File: src/rtl/seven_seg_scan.sv
// seven_seg_scan: multiplexed seven-segment display scanner.
// A prescaler steps through NUM_DIGITS digits; new display data is staged in a
// pending register and copied to the active register only at the frame wrap.
// All display outputs are active-low and registered.
// Optional feature: define SEVEN_SEG_LZB_EN to enable leading-zero blanking.
module seven_seg_scan #(
    parameter int NUM_DIGITS = 4,
    parameter int CLK_DIV    = 100000
) (
    input  logic                    clk,
    input  logic                    rst_n,
    input  logic [4*NUM_DIGITS-1:0] value,
    input  logic [NUM_DIGITS-1:0]   dp_in,
    input  logic [NUM_DIGITS-1:0]   blank_in,
    input  logic                    load,
    output logic [6:0]              seg,
    output logic                    dp,
    output logic [NUM_DIGITS-1:0]   an,
    output logic                    frame_start
);

    localparam int IW = (NUM_DIGITS > 1) ? $clog2(NUM_DIGITS) : 1;
    localparam int PW = $clog2(CLK_DIV);
    localparam logic [IW-1:0] LAST_IDX   = IW'(NUM_DIGITS - 1);
    localparam logic [PW-1:0] LAST_PRESC = PW'(CLK_DIV - 1);

    logic [PW-1:0]           r_presc;
    logic [IW-1:0]           r_idx;
    logic [4*NUM_DIGITS-1:0] r_pend_val,   r_act_val;
    logic [NUM_DIGITS-1:0]   r_pend_dp,    r_act_dp;
    logic [NUM_DIGITS-1:0]   r_pend_blank, r_act_blank;
    logic [6:0]              r_seg;
    logic                    r_dp;
    logic [NUM_DIGITS-1:0]   r_an;
    logic                    r_frame_start;

    logic                    w_tick;
    logic                    w_commit;
    logic [3:0]              w_nib;
    logic                    w_dp_req;
    logic                    w_blank_req;
    logic                    w_lzb;
    logic                    w_blank;
    logic [NUM_DIGITS-1:0]   w_an;

    function automatic logic [6:0] f_decode(input logic [3:0] nib);
        case (nib)
            4'h0: f_decode = 7'b1000000;
            4'h1: f_decode = 7'b1111001;
            4'h2: f_decode = 7'b0100100;
            4'h3: f_decode = 7'b0110000;
            4'h4: f_decode = 7'b0011001;
            4'h5: f_decode = 7'b0010010;
            4'h6: f_decode = 7'b0000010;
            4'h7: f_decode = 7'b1111000;
            4'h8: f_decode = 7'b0000000;
            4'h9: f_decode = 7'b0010000;
            4'hA: f_decode = 7'b0001000;
            4'hB: f_decode = 7'b0000011;
            4'hC: f_decode = 7'b1000110;
            4'hD: f_decode = 7'b0100001;
            4'hE: f_decode = 7'b0000110;
            default: f_decode = 7'b0001110;
        endcase
    endfunction

    assign w_tick   = (r_presc == LAST_PRESC);
    assign w_commit = w_tick && (r_idx == LAST_IDX);

    // Select the current digit's active data and work out whether it is dark.
    always_comb begin
        w_nib       = '0;
        w_dp_req    = 1'b0;
        w_blank_req = 1'b0;
        w_an        = '1;
        for (int unsigned i = 0; i < NUM_DIGITS; i++) begin
            if (r_idx == IW'(i)) begin
                w_nib       = r_act_val[4*i +: 4];
                w_dp_req    = r_act_dp[i];
                w_blank_req = r_act_blank[i];
                w_an[i]     = 1'b0;
            end
        end
`ifdef SEVEN_SEG_LZB_EN
        // Blank when this nibble and every higher one are zero; digit 0 never.
        w_lzb = (r_idx != '0);
        for (int unsigned j = 0; j < NUM_DIGITS; j++) begin
            if ((IW'(j) >= r_idx) && (r_act_val[4*j +: 4] != 4'h0))
                w_lzb = 1'b0;
        end
`else
        w_lzb = 1'b0;
`endif
        w_blank = w_blank_req | w_lzb;
    end

    // Prescaler and digit index.
    always_ff @(posedge clk or negedge rst_n) begin
        if (!rst_n) begin
            r_presc <= '0;
            r_idx   <= '0;
        end else begin
            r_presc <= w_tick ? '0 : r_presc + 1'b1;
            if (w_tick)
                r_idx <= (r_idx == LAST_IDX) ? '0 : r_idx + 1'b1;
        end
    end

    // Pending/active data; a load on the committing tick bypasses to active.
    always_ff @(posedge clk or negedge rst_n) begin
        if (!rst_n) begin
            r_pend_val   <= '0;
            r_pend_dp    <= '0;
            r_pend_blank <= '0;
            r_act_val    <= '0;
            r_act_dp     <= '0;
            r_act_blank  <= '0;
        end else begin
            if (load) begin
                r_pend_val   <= value;
                r_pend_dp    <= dp_in;
                r_pend_blank <= blank_in;
            end
            if (w_commit) begin
                r_act_val   <= load ? value    : r_pend_val;
                r_act_dp    <= load ? dp_in    : r_pend_dp;
                r_act_blank <= load ? blank_in : r_pend_blank;
            end
        end
    end

    // Registered display drive and frame pulse.
    always_ff @(posedge clk or negedge rst_n) begin
        if (!rst_n) begin
            r_seg         <= '1;
            r_dp          <= 1'b1;
            r_an          <= '1;
            r_frame_start <= 1'b0;
        end else begin
            r_seg         <= w_blank ? 7'b1111111 : f_decode(w_nib);
            r_dp          <= w_blank | ~w_dp_req;
            r_an          <= w_an;
            r_frame_start <= w_commit;
        end
    end

    assign seg         = r_seg;
    assign dp          = r_dp;
    assign an          = r_an;
    assign frame_start = r_frame_start;

endmodule

File: config.mk
export PLATFORM = ihp-sg13g2
export DESIGN_NAME = seven_seg_scan
export DESIGN_NICKNAME = d
export VERILOG_FILES = /design/src/rtl/seven_seg_scan.sv
export SDC_FILE = /design/constraint.sdc
export NUM_CORES = 1
export LEC_CHECK = 0
export ABC_AREA = 1
export BUFFER_PORTS_ARGS = -buffer_cell sg13g2_buf_4
export CAP_MARGIN = 20
export CORE_ASPECT_RATIO = 1.25
export CORE_MARGIN = 20
export CORE_UTILIZATION = 62
export CTS_CLUSTER_DIAMETER = 60
export CTS_CLUSTER_SIZE = 7
export DETAILED_ROUTE_END_ITERATION = 6
export GPL_TIMING_DRIVEN = 0
export PLACE_DENSITY_LB_ADDON = 0.05
export SLEW_MARGIN = 20
export SYNTH_ARGS = -nofsm -noshare
export SYNTH_HDL_FRONTEND = slang
export SYNTH_SLANG_ARGS = --single-unit
File: constraint.sdc
create_clock -name clk -period 3.81 [get_ports clk]
set_input_delay 0.381 -clock clk [delete_from_list [all_inputs] [get_ports clk]]
set_output_delay 0.381 -clock clk [all_outputs]
set_load 0.03 [all_outputs]
Word level (Yosys, flattened, before mapping)
Memories as Yosys holds them, arrays and structs flattened.
Cells that the tools add are included.
{"block": "word_totals", "inputBits": 27, "n_memories": 1, "register_bits": 80, "mem_bits_ro": 112, "output_inout_bits": 13, "elab_cells": 45}
{"block": "op_classes", "n_reduce_logical": 2, "n_mux": 22, "eq_ne": 4, "bitwise_logic": 2, "add_sub_neg": 2}
{"name": "(name not given)", "words": 16, "word_bits": 7, "read_ports": 1, "rd_clocked_by_memory_dff": 0, "write_ports": 0, "line": "47", "rtl": "case (nib)"}
{"op": "$mux W4", "n": 6}
{"op": "$add A17 B1 Y17 const B", "n": 1}
{"op": "$eq A17 B17 Y1 const B", "n": 1}
{"op": "$mux W17", "n": 1}
{"op": "$mux W16", "n": 1}
{"op": "$mux W1", "n": 12}
{"op": "$mux W7", "n": 1}
{"op": "$eq A2 B2 Y1 const B", "n": 2}
{"op": "$add A2 B1 Y2 const B", "n": 1}
{"op": "$eq A2 B1 Y1 const B", "n": 1}
{"op": "$logic_not A2 Y1", "n": 1}
{"op": "$mux W2", "n": 1}
{"op": "$logic_and A1 B1 Y1", "n": 1}
{"op": "$not A1 Y1", "n": 1}
{"op": "$or A1 B1 Y1", "n": 1}

Logic depth before layout (Yosys ltp)
Gate-level depths: netlist (run 1).
{"block": "depth", "word_depth": 7, "depth_mapped": 10, "depth_no_buf": 10}

Least setup slack after synthesis (run 1)
OpenSTA, ideal clock, no wires.
{"block": "synth_path", "path_type": "register to register", "startpoint": "register r_presc[0]", "endpoint": "register r_presc[16]", "period_less_slack_ns": 1.348, "slack_ns": 2.462, "stages_incl_launch_ff": 11, "t_arrival_ns": 1.230, "t_required_ns": 3.692, "setup_ns": 0.118, "n_path_buf": 0, "path_cell_list": "dfrbpq_1 > nand2_2 > nor3_2 > nand3_1 > nor3_2 > nand3_1 > nor3_2 > nand3_1 > nor3_2 > nor2b_1 > nor2_2"}
{"block": "synth_between", "elab_chain_len": 2, "word_cells_on_any_way": 3, "classes_between": "add/sub: 1; eq/ne: 1; mux: 1"}
{"item": "start, declared", "line": "27", "rtl": "logic [PW-1:0] r_presc;"}
{"item": "start signal, assigned", "line": "103", "rtl": "r_presc <= w_tick ? '0 : r_presc + 1'b1;"}
{"item": "$add A17 B1 Y17 / $eq A17 B17 Y1 (equally long branches)", "line": "103, 67"}
{"item": "$mux W17 *", "line": "103"}
Mark *: on every way between the ends. The rest lies on a longest branch, timed or not.
A chain may end at the register's enable or synchronous reset.

Worst setup path in the final report (run 1)
{"block": "layout_path", "startpoint": "register r_presc[14]", "endpoint": "register r_act_val[4]"}
{"block": "layout_between", "elab_chain_len": 2}
{"item": "$eq A17 B17 Y1", "line": "67", "rtl": "assign w_tick = (r_presc == LAST_PRESC);"}
{"item": "$logic_and A1 B1 Y1", "line": "68", "rtl": "assign w_commit = w_tick && (r_idx == LAST_IDX);"}
{"item": "end signal, assigned", "line": "125", "rtl": "r_act_val <= load ? value : r_pend_val;"}
{"item": "end, declared", "line": "29", "rtl": "logic [4*NUM_DIGITS-1:0] r_pend_val, r_act_val;"}
No other way between the ends.

==> results of run 1 <==
routing by layer:
metal	vias to the layer above	part of all wire, %
Metal3	65	39
Metal2	1220	56
Metal5	-	0
Metal4	0	4.6
Metal1	1457	-
worst min-delay path by stage:
stage / endpoint / slack, ns / cells past startpoint
finish: r_presc[0]$_DFF_PN0_ / 0.28 / 1
global route: r_pend_val[3]$_DFF_PN0_ / 0.29 / 5
CTS: r_pend_val[7]$_DFF_PN0_ / 0.27 / 5
detailed placement: r_presc[1]$_DFF_PN0_ / 0.27 / 1
global placement: r_presc[0]$_DFF_PN0_ / 0.27 / 1
floorplan: r_presc[1]$_DFF_PN0_ / 0.26 / 1
placed cells by master (no fill, tap or decap), types with 2 or more instances in the layout:
cell type,Yosys,layout
a21o_1,2,2
a21oi_1,32,32
a22oi_1,5,5
and2_1,2,2
and3_1,3,3
buf_1,10,32
buf_4,0,39
buf_8,0,16
dfrbpq_1,80,80
inv_1,90,90
nand2_1,67,67
nand3_1,7,7
nand4_1,7,7
nor2_1,21,21
nor2b_1,3,3
nor3_1,15,15
nor3_2,5,5
o21ai_1,31,31
xnor2_1,5,5
xor2_1,2,2
cells by family after synthesis:
logic type	count (synthesis)	share of synthesized area, %
and+or+nand+nor	133	17.5
buffers and inverters	101	8.97
DFF	80	61.5
AOI/OAI and AO/OA	71	10.5
xor gates and xnor gates	7	1.60
where the power goes:
| part | switching, mW | internal (mW) |
|---|---|---|
| Sequential | 0.00397 | 1.11 |
| Combinational | 0.0325 | 0.0226 |
| Clock | 0.206 | 0.316 |
stage by stage:
step	cells	hold WS [ns]	worst slack, ns	instance area, sq um
3_3_place_gp	430	0.268	2.23	6920
5_1_grt	469	0.286	1.70	7470
4_1_cts	469	0.269	1.95	7470
3_5_place_dp	452	0.272	1.98	7080
6_report	469	0.282	1.96	7470
2_1_floorplan	392	0.258	2.46	6370
worst max-delay path, delay by kind of cell, from the launching register on:
family          cells  cell delay, ns
compound gates      1            0.12
simple gates        4            0.52
flops               1            0.21
buf+inv             6            0.86
flip-flops by register name, indices dropped and copies added (netlist names):
| name | flops |
|---|---|
| frame_start | 1 |
| r_pend_blank | 4 |
| r_pend_dp | 4 |
| r_pend_val | 16 |
| r_idx | 2 |
| r_act_dp | 4 |
| an | 4 |
| dp | 1 |
| r_act_blank | 4 |
| r_act_val | 16 |
| r_presc | 17 |
| seg | 7 |
final cells by class:
type	instances	area, sq um	share of cell area [%]
plain buffers	11	81.6	1.09
flip-flops and latches	80	3920	52.4
clock buffers	17	392	5.24
multi-input cells	211	1880	25.2
repair buffers	60	711	9.52
inverters	90	490	6.55
==> results.py, run 1 <==
metrics = {
    "floorplan": {
        "core_area_sq_um": 9890,
        "die-area_sq_um": 20000,
        "die_w_um": 131,
        "die_h_um": 153,
        "placementRows": 29,
        "start_util_pct": 64.4,
        "n_tap_cell": 0,
        "io-pin-count": 40,
    },
    "synth": {
        "synth_area_sq_um": 6370,
        "synth_cell_types": 23,
        "yosys-top-cells-area": "dfrbpq_1 62%, inv_1 7.7%, nand2_1 7.6%, a21oi_1 4.6%, o21ai_1 4.4%",
        "synth_area_per_cell_sq_um": 16.3,
        "synth_most_common_cell": "inv_1",
        "yosys.area.top_type": "dfrbpq_1",
        "synth_nets": 419,
        "synth_top_area_share_pct": 61.5,
        "synthTopCellsByCount": "90 x inv_1, 80 x dfrbpq_1, 67 x nand2_1",
        "yosysWarningCount": 1,
        "ys_seq_area_share_pct": 61.5,
        "ys_ff_latch": 80,
        "netlist_instances": 392,
        "synth_ff_type": "dfrbpq_1",
    },
    "timing": {
        "rsz0062_at_grt": "no",
        "drv_fanout": 1,
        "final_hold_viol_count": 0,
        "min_period_over_period_pct": 48.6,
        "worst_slew_pin_slew_ns": 0.388,
        "fin_tns_setup_ns": 0,
        "fin_skew_ns": 0.00636,
        "setup_viol": 0,
        "slew_headroom_pct": 84.5,
        "fmax_mhz": 540,
        "final_period_minus_worst_setup_slack_ns": 1.85,
        "slew_violations": 0,
    },
    "global_routing": {
        "grt_pass1_wl_mm": 17.9,
        "grt_usage_pct": 8.10,
        "grt_util_metal2_pct": 23.0,
        "use_metal4_pct": 0.660,
        "globalRoutemetal3Util_pct": 10.6,
        "grt_pass1_vias": 2843,
        "top_usage_layer": "Metal2",
        "grt_antenna_before_repair": 0,
        "grt_start_max_net_pins": 17,
        "grt.overflow.total": 0,
    },
    "critical_path": {
        "crit_slowest_cell": "dfrbpq_1",
        "path_cells": "inv_1, nand4_1, nor3_1, nand2_1, inv_1, nand2_1, buf_2, buf_1, buf_1, buf_1, o21ai_1",
        "startpoint": "r_presc[14]$_DFF_PN0_",
        "worst_r2r_endpoint": "r_act_val[4]$_DFFE_PN0P_",
        "criticalPathCategory": "flip-flop to flip-flop",
        "cp_common_cell": "buf_1",
        "start_kind": "flip-flop",
        "r2r-start": "r_presc[14]$_DFF_PN0_",
        "reg2reg_slack_ns": 1.96,
        "cp.required_ns": 4.01,
        "critPathCaptureType": "flip-flop",
        "crit_path_max_fanout": 8,
        "critical_path_arrival_ns": 2.05,
        "setup.worst_path.end": "r_act_val[4]$_DFFE_PN0P_",
        "crit_path_max_incr_delay_ns": 0.21,
        "reg2reg_depth": 11,
    },
    "drt": {
        "metal3WireLength_mm": 4.16,
        "wl_metal2_mm": 5.98,
        "drtIter0Drc": 176,
        "dr_wl_metal4_um": 494,
        "totalWireLength_mm": 10.6,
        "wl_per_cell_um": 22.7,
        "via_per_inst": 5.85,
        "ant_nets": 0,
        "vias": 2742,
        "route.detailed.drc": 0,
        "dr.pass1.iters": 4,
    },
    "clock_network": {
        "clkTransAtPathRegs_ns": 0.03,
        "cts_setup_buffers": 0,
        "cts_resized": 0,
        "cts.sinks": 80,
        "clock_path_buffers": 2,
        "htree_num_levels": 4,
        "cts_tree": "built",
        "hold_buffers": 0,
        "clk_latency_ns": 0.34,
        "cts_root_buffer": "buf_4",
        "cts_buffers": 17,
    },
    "outcome": {
        "outcome": "finished with violations",
        "violations": "max-fanout violations",
    },
    "power_and_ir_drop": {
        "total_power_mw": 1.70,
        "powerDensity_nw_per_um2": 227,
        "p_leak_nw": 197,
        "vdd.ir_drop.worst_v": 0.00334,
    },
    "job": {
        "maxCapViolCount": 0,
    },
    "cells_and_area": {
        "nets": 498,
        "fillers": 449,
        "area_growth_syn_to_layout_pct": 17.3,
        "drive_gt1_share_pct": 13.4,
        "finish.utilization_pct": 75.6,
        "diodes": 0,
    },
    "place": {
        "io_buffers": 38,
        "dp_hpwl_mm": 8.20,
        "place.gp.congestion": 0.510,
    },
    "min_path": {
        "hold_path.class": "flip-flop to flip-flop",
        "hp-start": "r_presc[0]$_DFF_PN0_",
    },
}
Power figures use the tool's default switching activity.
==> run 2, diff against run 1 <==
--- a/config.mk
+++ b/config.mk
@@ -5,12 +5,12 @@
 export SDC_FILE = /design/constraint.sdc
 export NUM_CORES = 1
 export LEC_CHECK = 0
-export ABC_AREA = 1
+export ABC_AREA = 0
 export BUFFER_PORTS_ARGS = -buffer_cell sg13g2_buf_4
 export CAP_MARGIN = 20
 export CORE_ASPECT_RATIO = 1.25
 export CORE_MARGIN = 20
-export CORE_UTILIZATION = 62
+export CORE_UTILIZATION = 52
 export CTS_CLUSTER_DIAMETER = 60
 export CTS_CLUSTER_SIZE = 7
 export DETAILED_ROUTE_END_ITERATION = 6
==> constraint.sdc (replaced) <==
create_clock -name clk -period 1.6 [get_ports clk]
set_input_delay 0.16 -clock clk [delete_from_list [all_inputs] [get_ports clk]]
set_output_delay 0.16 -clock clk [all_outputs]
set_load 0.03 [all_outputs]
==> results.py, run 2 <==
metrics = {
    "job": {
        "maxCapViolCount": 0,
    },
    "critical_path": {
        "cp.required_ns": 1.81,
        "reg2reg_slack_ns": 0.09,
        "crit_slowest_cell": "buf_1",
        "crit_path_max_fanout": 8,
        "cp_common_cell": "buf_1",
        "critPathCaptureType": "flip-flop",
        "critical_path_arrival_ns": 1.73,
        "path_cells": "buf_2, buf_1, mux4_1, buf_1, buf_1, nor2b_1, mux4_1, nor2_1",
        "start_kind": "flip-flop",
        "crit_family": "buffers and inverters",
        "cp_num_buf_inv": 4,
        "criticalPathCategory": "flip-flop to flip-flop",
        "crit_path_max_incr_delay_ns": 0.23,
    },
    "floorplan": {
        "placementRows": 31,
        "start_util_pct": 54.9,
        "die_h_um": 163,
        "io-pin-count": 40,
        "die_w_um": 138,
        "n_tap_cell": 0,
        "die-area_sq_um": 22600,
        "core_area_sq_um": 11500,
    },
    "synth": {
        "synth-simple-area-share_pct": 8.64,
        "ys_seq_area_share_pct": 62.2,
        "synth_comb_area_leader": "multiplexers",
        "yosysWarningCount": 1,
        "yosys-top-cells-area": "dfrbpq_1 62%, mux2_1 13%, mux4_1 4.2%, xnor2_1 2.5%, mux2_2 1.6%",
        "synth_area_sq_um": 6300,
        "synth_ff_type": "dfrbpq_1",
        "synthXorXnorAreaFrac_pct": 3.92,
        "synthTopCellsByCount": "80 x dfrbpq_1, 45 x mux2_1, 17 x inv_1",
        "yosys.area.top_type": "dfrbpq_1",
        "synth_nets": 279,
        "synth_cell_types": 32,
        "synth_most_common_cell": "dfrbpq_1",
        "ys_ff_latch": 80,
        "netlist_instances": 252,
        "synth-compound-area-share_pct": 1.84,
        "yosys-mux-area-fraction_pct": 18.8,
        "synth_area_per_cell_sq_um": 25.0,
        "synth_top_area_share_pct": 62.2,
    },
    "drt": {
        "route.detailed.drc": 0,
        "dr.pass1.iters": 4,
        "vias": 2066,
        "ant_nets": 0,
        "totalWireLength_mm": 9.29,
        "wl_per_cell_um": 28.1,
        "via_per_inst": 6.26,
        "drtIter0Drc": 135,
    },
    "cells_and_area": {
        "largest_register_ffs": 17,
        "area_growth_syn_to_layout_pct": 17.9,
        "multi_input_area_sq_um": 2090,
        "regArea_sq_um": 3920,
        "finish.utilization_pct": 64.7,
        "nets": 359,
        "final_common_cell": "dfrbpq_1",
        "regMostFlops": "r_presc",
        "mostFrequentLayoutCells": "80 x dfrbpq_1, 45 x mux2_1, 41 x buf_4",
        "top_regs": "r_presc x17, r_act_val x16, r_pend_val x16",
        "diodes": 0,
        "drive_gt1_share_pct": 22.4,
        "fillers": 543,
    },
    "clock_network": {
        "cts_buffers": 17,
        "clk_latency_ns": 0.33,
        "clkTransAtPathRegs_ns": 0.03,
        "htree_num_levels": 4,
        "cts_root_buffer": "buf_4",
        "cts_tree": "built",
        "hold_buffers": 0,
        "clock_path_buffers": 2,
        "cts.sinks": 80,
    },
    "outcome": {
        "violations": "max-fanout violations",
        "outcome": "finished with violations",
    },
    "global_routing": {
        "grt_pass1_wl_mm": 15.0,
        "grt_antenna_before_repair": 0,
        "grt_usage_pct": 6.14,
        "grt_pass1_vias": 2240,
        "grt_start_max_net_pins": 17,
        "grt.overflow.total": 0,
    },
    "timing": {
        "worst_slew_pin_slew_ns": 0.318,
        "slew_headroom_pct": 87.3,
        "min_period_over_period_pct": 94.5,
        "fin_skew_ns": 0.00338,
        "rsz0062_at_grt": "no",
        "timing.final.ws_setup_ns": 0.0884,
        "slew_violations": 0,
        "fin_tns_setup_ns": 0,
        "fin_hold_ws_ns": 0.0331,
        "setup_viol": 0,
        "final_period_minus_worst_setup_slack_ns": 1.51,
        "final_hold_viol_count": 0,
        "fmax_mhz": 662,
        "drv_fanout": 1,
    },
    "power_and_ir_drop": {
        "powerDensity_nw_per_um2": 552,
        "p_leak_nw": 305,
        "vdd.ir_drop.worst_v": 0.00319,
        "total_power_mw": 4.10,
    },
    "place": {
        "place.gp.congestion": 0.473,
        "io_buffers": 38,
        "place_ws_ns": -0.0892,
        "dp_hpwl_mm": 6.92,
    },
    "min_path": {
        "hold_path.class": "input port to flip-flop",
    },
}
run 2: cell type report:
type	instances	share of cell area (%)
plain buffers	13	2.69
clock buffers	17	5.28
flip-flops and latches	80	52.8
multi-input cells	142	28.2
repair buffers	61	9.82
inverters	17	1.25
run 2: what timing repair did:
item / in CTS / in global routing
gates cloned: 0 / 0
setup endpoints to repair: 23 / 3
gates resized for setup: 3 / 2
setup buffers: 0 / 0
run 2: where the power goes:
part           internal [mW]  switching, mW  total, mW
combinational         0.0703         0.0574      0.128
sequential              2.72        0.00872       2.73
clock                  0.753          0.493       1.25
run 2: logic make-up after synthesis:
kind of cell	count (synthesis)
DFF	80
and+or+nand+nor	58
muxes	57
buffers and inverters	30
xor gates and xnor gates	17
AOI/OAI and AO/OA	10
run 2: worst paths after layout:
path                                      start                        to  cells after the start
setup reg to reg           r_idx[1]$_DFFE_PN0P_          seg[3]$_DFF_PN1_                      8
max in group asynchronous                 rst_n  r_pend_val[15]$_DFF_PN0_                      4
min in group asynchronous                 rst_n          seg[5]$_DFF_PN1_                      3
hold / removal                         dp_in[1]    r_pend_dp[1]$_DFF_PN0_                      2
setup / recovery           r_idx[1]$_DFFE_PN0P_          seg[3]$_DFF_PN1_                      8
hold reg to reg            r_presc[3]$_DFF_PN0_      r_presc[3]$_DFF_PN0_                      1
run 2: routing by layer:
metal	wire [um]	vias up	global-route usage [%]
Metal1	-	1099	-
Metal2	5260	957	16.7
Metal3	3940	10	8.88
Metal4	84	0	0
Metal5	0	-	0
run 2: metrics by stage:
stage,cell area [sq um],cells
4_1_cts,7420,330
2_1_floorplan,6300,252
5_1_grt,7430,330
3_5_place_dp,7020,313
6_report,7430,330
3_3_place_gp,6850,290
run 2: worst reg2reg max path, stage delays in order, from the launching register on:
cell and delay (ns):
dfrbpq_1 0.18, buf_2 0.10, buf_1 0.23, mux4_1 0.20
buf_1 0.09, buf_1 0.14, nor2b_1 0.20, mux4_1 0.22
nor2_1 0.03
==> run 3, diff against run 2 <==
--- a/config.mk
+++ b/config.mk
@@ -8,10 +8,11 @@
 export ABC_AREA = 0
 export BUFFER_PORTS_ARGS = -buffer_cell sg13g2_buf_4
 export CAP_MARGIN = 20
+export CELL_PAD_IN_SITES_DETAIL_PLACEMENT = 0
+export CELL_PAD_IN_SITES_GLOBAL_PLACEMENT = 1
 export CORE_ASPECT_RATIO = 1.25
 export CORE_MARGIN = 20
-export CORE_UTILIZATION = 52
-export CTS_CLUSTER_DIAMETER = 60
+export CORE_UTILIZATION = 44
 export CTS_CLUSTER_SIZE = 7
 export DETAILED_ROUTE_END_ITERATION = 6
 export GPL_TIMING_DRIVEN = 0
==> results.py, run 3 (synthesized netlist as in run 2, its figures left out) <==
metrics = {
    "outcome": {
        "outcome": "finished with violations",
        "violations": "max-fanout violations",
    },
    "global_routing": {
        "grt.overflow.total": 0,
        "grt_pass1_wl_mm": 15.4,
        "grt_start_max_net_pins": 17,
        "grt_antenna_before_repair": 0,
        "grt_usage_pct": 5.50,
        "grt_pass1_vias": 2299,
    },
    "drt": {
        "drtIter0Drc": 99,
        "totalWireLength_mm": 9.63,
        "via_per_inst": 6.08,
        "ant_nets": 0,
        "wl_per_cell_um": 29.0,
        "route.detailed.drc": 0,
        "dr.pass1.iters": 4,
        "vias": 2020,
    },
    "timing": {
        "slew_violations": 0,
        "fin_skew_ns": 0.00294,
        "fmax_mhz": 668,
        "fin_tns_setup_ns": 0,
        "rsz0062_at_grt": "no",
        "worst_slew_pin_slew_ns": 0.342,
        "drv_fanout": 1,
        "min_period_over_period_pct": 93.5,
        "timing.final.ws_setup_ns": 0.103,
        "final_period_minus_worst_setup_slack_ns": 1.50,
        "final_hold_viol_count": 0,
        "slew_headroom_pct": 86.4,
        "setup_viol": 0,
    },
    "cells_and_area": {
        "diodes": 0,
        "final_common_cell": "dfrbpq_1",
        "largest_register_ffs": 17,
        "area_growth_syn_to_layout_pct": 18.1,
        "fin_cells": 332,
        "drive_gt1_share_pct": 22.6,
        "top_regs": "r_presc x17, r_act_val x16, r_pend_val x16",
        "mostFrequentLayoutCells": "80 x dfrbpq_1, 45 x mux2_1, 41 x buf_4",
        "nets": 361,
        "regMostFlops": "r_presc",
    },
    "place": {
        "dp_cells": 313,
        "place.gp.congestion": 0.475,
        "io_buffers": 38,
        "dp_hpwl_mm": 7.29,
        "place_ws_ns": -0.130,
    },
    "clock_network": {
        "clk_latency_ns": 0.33,
        "htree_num_levels": 4,
        "clock_path_buffers": 2,
        "cts_buffers": 17,
        "hold_buffers": 0,
        "clkTransAtPathRegs_ns": 0.03,
        "cts_tree": "built",
        "cts_root_buffer": "buf_4",
        "cts.sinks": 80,
    },
    "floorplan": {
        "start_util_pct": 46.0,
        "n_tap_cell": 0,
        "die_w_um": 147,
        "die-area_sq_um": 25600,
        "io-pin-count": 40,
        "placementRows": 34,
        "die_h_um": 174,
        "core_area_sq_um": 13700,
    },
    "power_and_ir_drop": {
        "p_clk_share_pct": 30.2,
        "combPwrFrac_pct": 3.2,
        "switchingPower_uw": 553,
        "vdd.ir_drop.worst_v": 0.00491,
        "p_int_mw": 3.54,
        "p_leak_nw": 445,
        "total_power_mw": 4.09,
        "powerDensity_nw_per_um2": 550,
        "swShare_pct": 13.5,
        "seq_power_share_pct": 66.6,
    },
    "critical_path": {
        "reg2reg_slack_ns": 0.10,
        "critical_path_arrival_ns": 1.70,
        "path_cells": "buf_4, buf_4, mux4_1, buf_2, buf_1, nor2_1, mux4_1, nor2_1",
        "worst_r2r_endpoint": "seg[3]$_DFF_PN1_",
        "startpoint": "r_idx[0]$_DFFE_PN0P_",
        "crit_path_max_incr_delay_ns": 0.27,
        "crit_path_max_fanout": 8,
        "r2r-start": "r_idx[0]$_DFFE_PN0P_",
        "cp.required_ns": 1.81,
        "criticalPathCategory": "flip-flop to flip-flop",
        "start_kind": "flip-flop",
        "crit_slowest_cell": "mux4_1",
        "crit_family": "buffers and inverters",
        "reg2reg_depth": 8,
        "cp_num_buf_inv": 4,
        "critPathCaptureType": "flip-flop",
    },
    "min_path": {
        "min_to": "r_pend_val[5]$_DFF_PN0_",
        "hold_path.class": "input port to flip-flop",
        "hp-start": "value[5]",
        "min_path_cells": 2,
    },
    "job": {
        "maxCapViolCount": 0,
    },
}
==> run 3: through the flow <==
| step | utilization [%] | hold WS [ns] | cell area [sq um] |
|---|---|---|---|
| floorplan | - | 0.257 | 6300 |
| global placement | 50.0 | 0.282 | 6850 |
| detailed placement | 51.3 | 0.291 | 7020 |
| CTS | 54.2 | 0.0213 | 7420 |
| global route | 54.3 | 0.0177 | 7440 |
| finish | 54.3 | 0.0355 | 7440 |
==> run 3: power by group through the flow <==
stage | combinational [mW] | sequential [mW] | clock (mW)
floorplan | 0.0514 | 2.75 | 0
global placement | 0.121 | 2.75 | 0
detailed placement | 0.132 | 2.75 | 0
CTS | 0.133 | 2.73 | 1.27
global route | 0.144 | 2.73 | 1.33
finish | 0.130 | 2.73 | 1.24
==> run 3: layout make-up <==
type,instances,area [sq um]
fillers,714,6250
flip-flops and latches,80,3920
multi-input cells,142,2090
repair buffers,63,746
clock buffers,17,392
plain buffers,13,200
inverters,17,92.5
==> run 3: layer usage <==
metal | routed length, um | track usage, % | vias up
Metal1 | - | - | 1108
Metal2 | 5580 | 14.3 | 906
Metal3 | 4030 | 8.35 | 6
Metal4 | 14 | 0 | 0
Metal5 | 0 | 0 | -
==> run 3: worst max path at each step <==
stage                                      end  slack (ns)  cells after the start
global route                  seg[0]$_DFF_PN1_       0.005                      8
floorplan           r_act_blank[0]$_DFFE_PN0P_        0.39                      6
finish                        seg[3]$_DFF_PN1_        0.10                      8
CTS                           seg[3]$_DFF_PN1_        0.04                      8
global placement    r_act_blank[0]$_DFFE_PN0P_        0.27                      6
detailed placement    r_act_val[7]$_DFFE_PN0P_       -0.13                      8
==> run 3: repair_timing <==
item                                    CTS  global route
setup buffers                             0             2
pin swaps                                 0             1
endpoints found under the setup margin   23            17
gates cloned                              0             0
gates resized for setup                   3             3
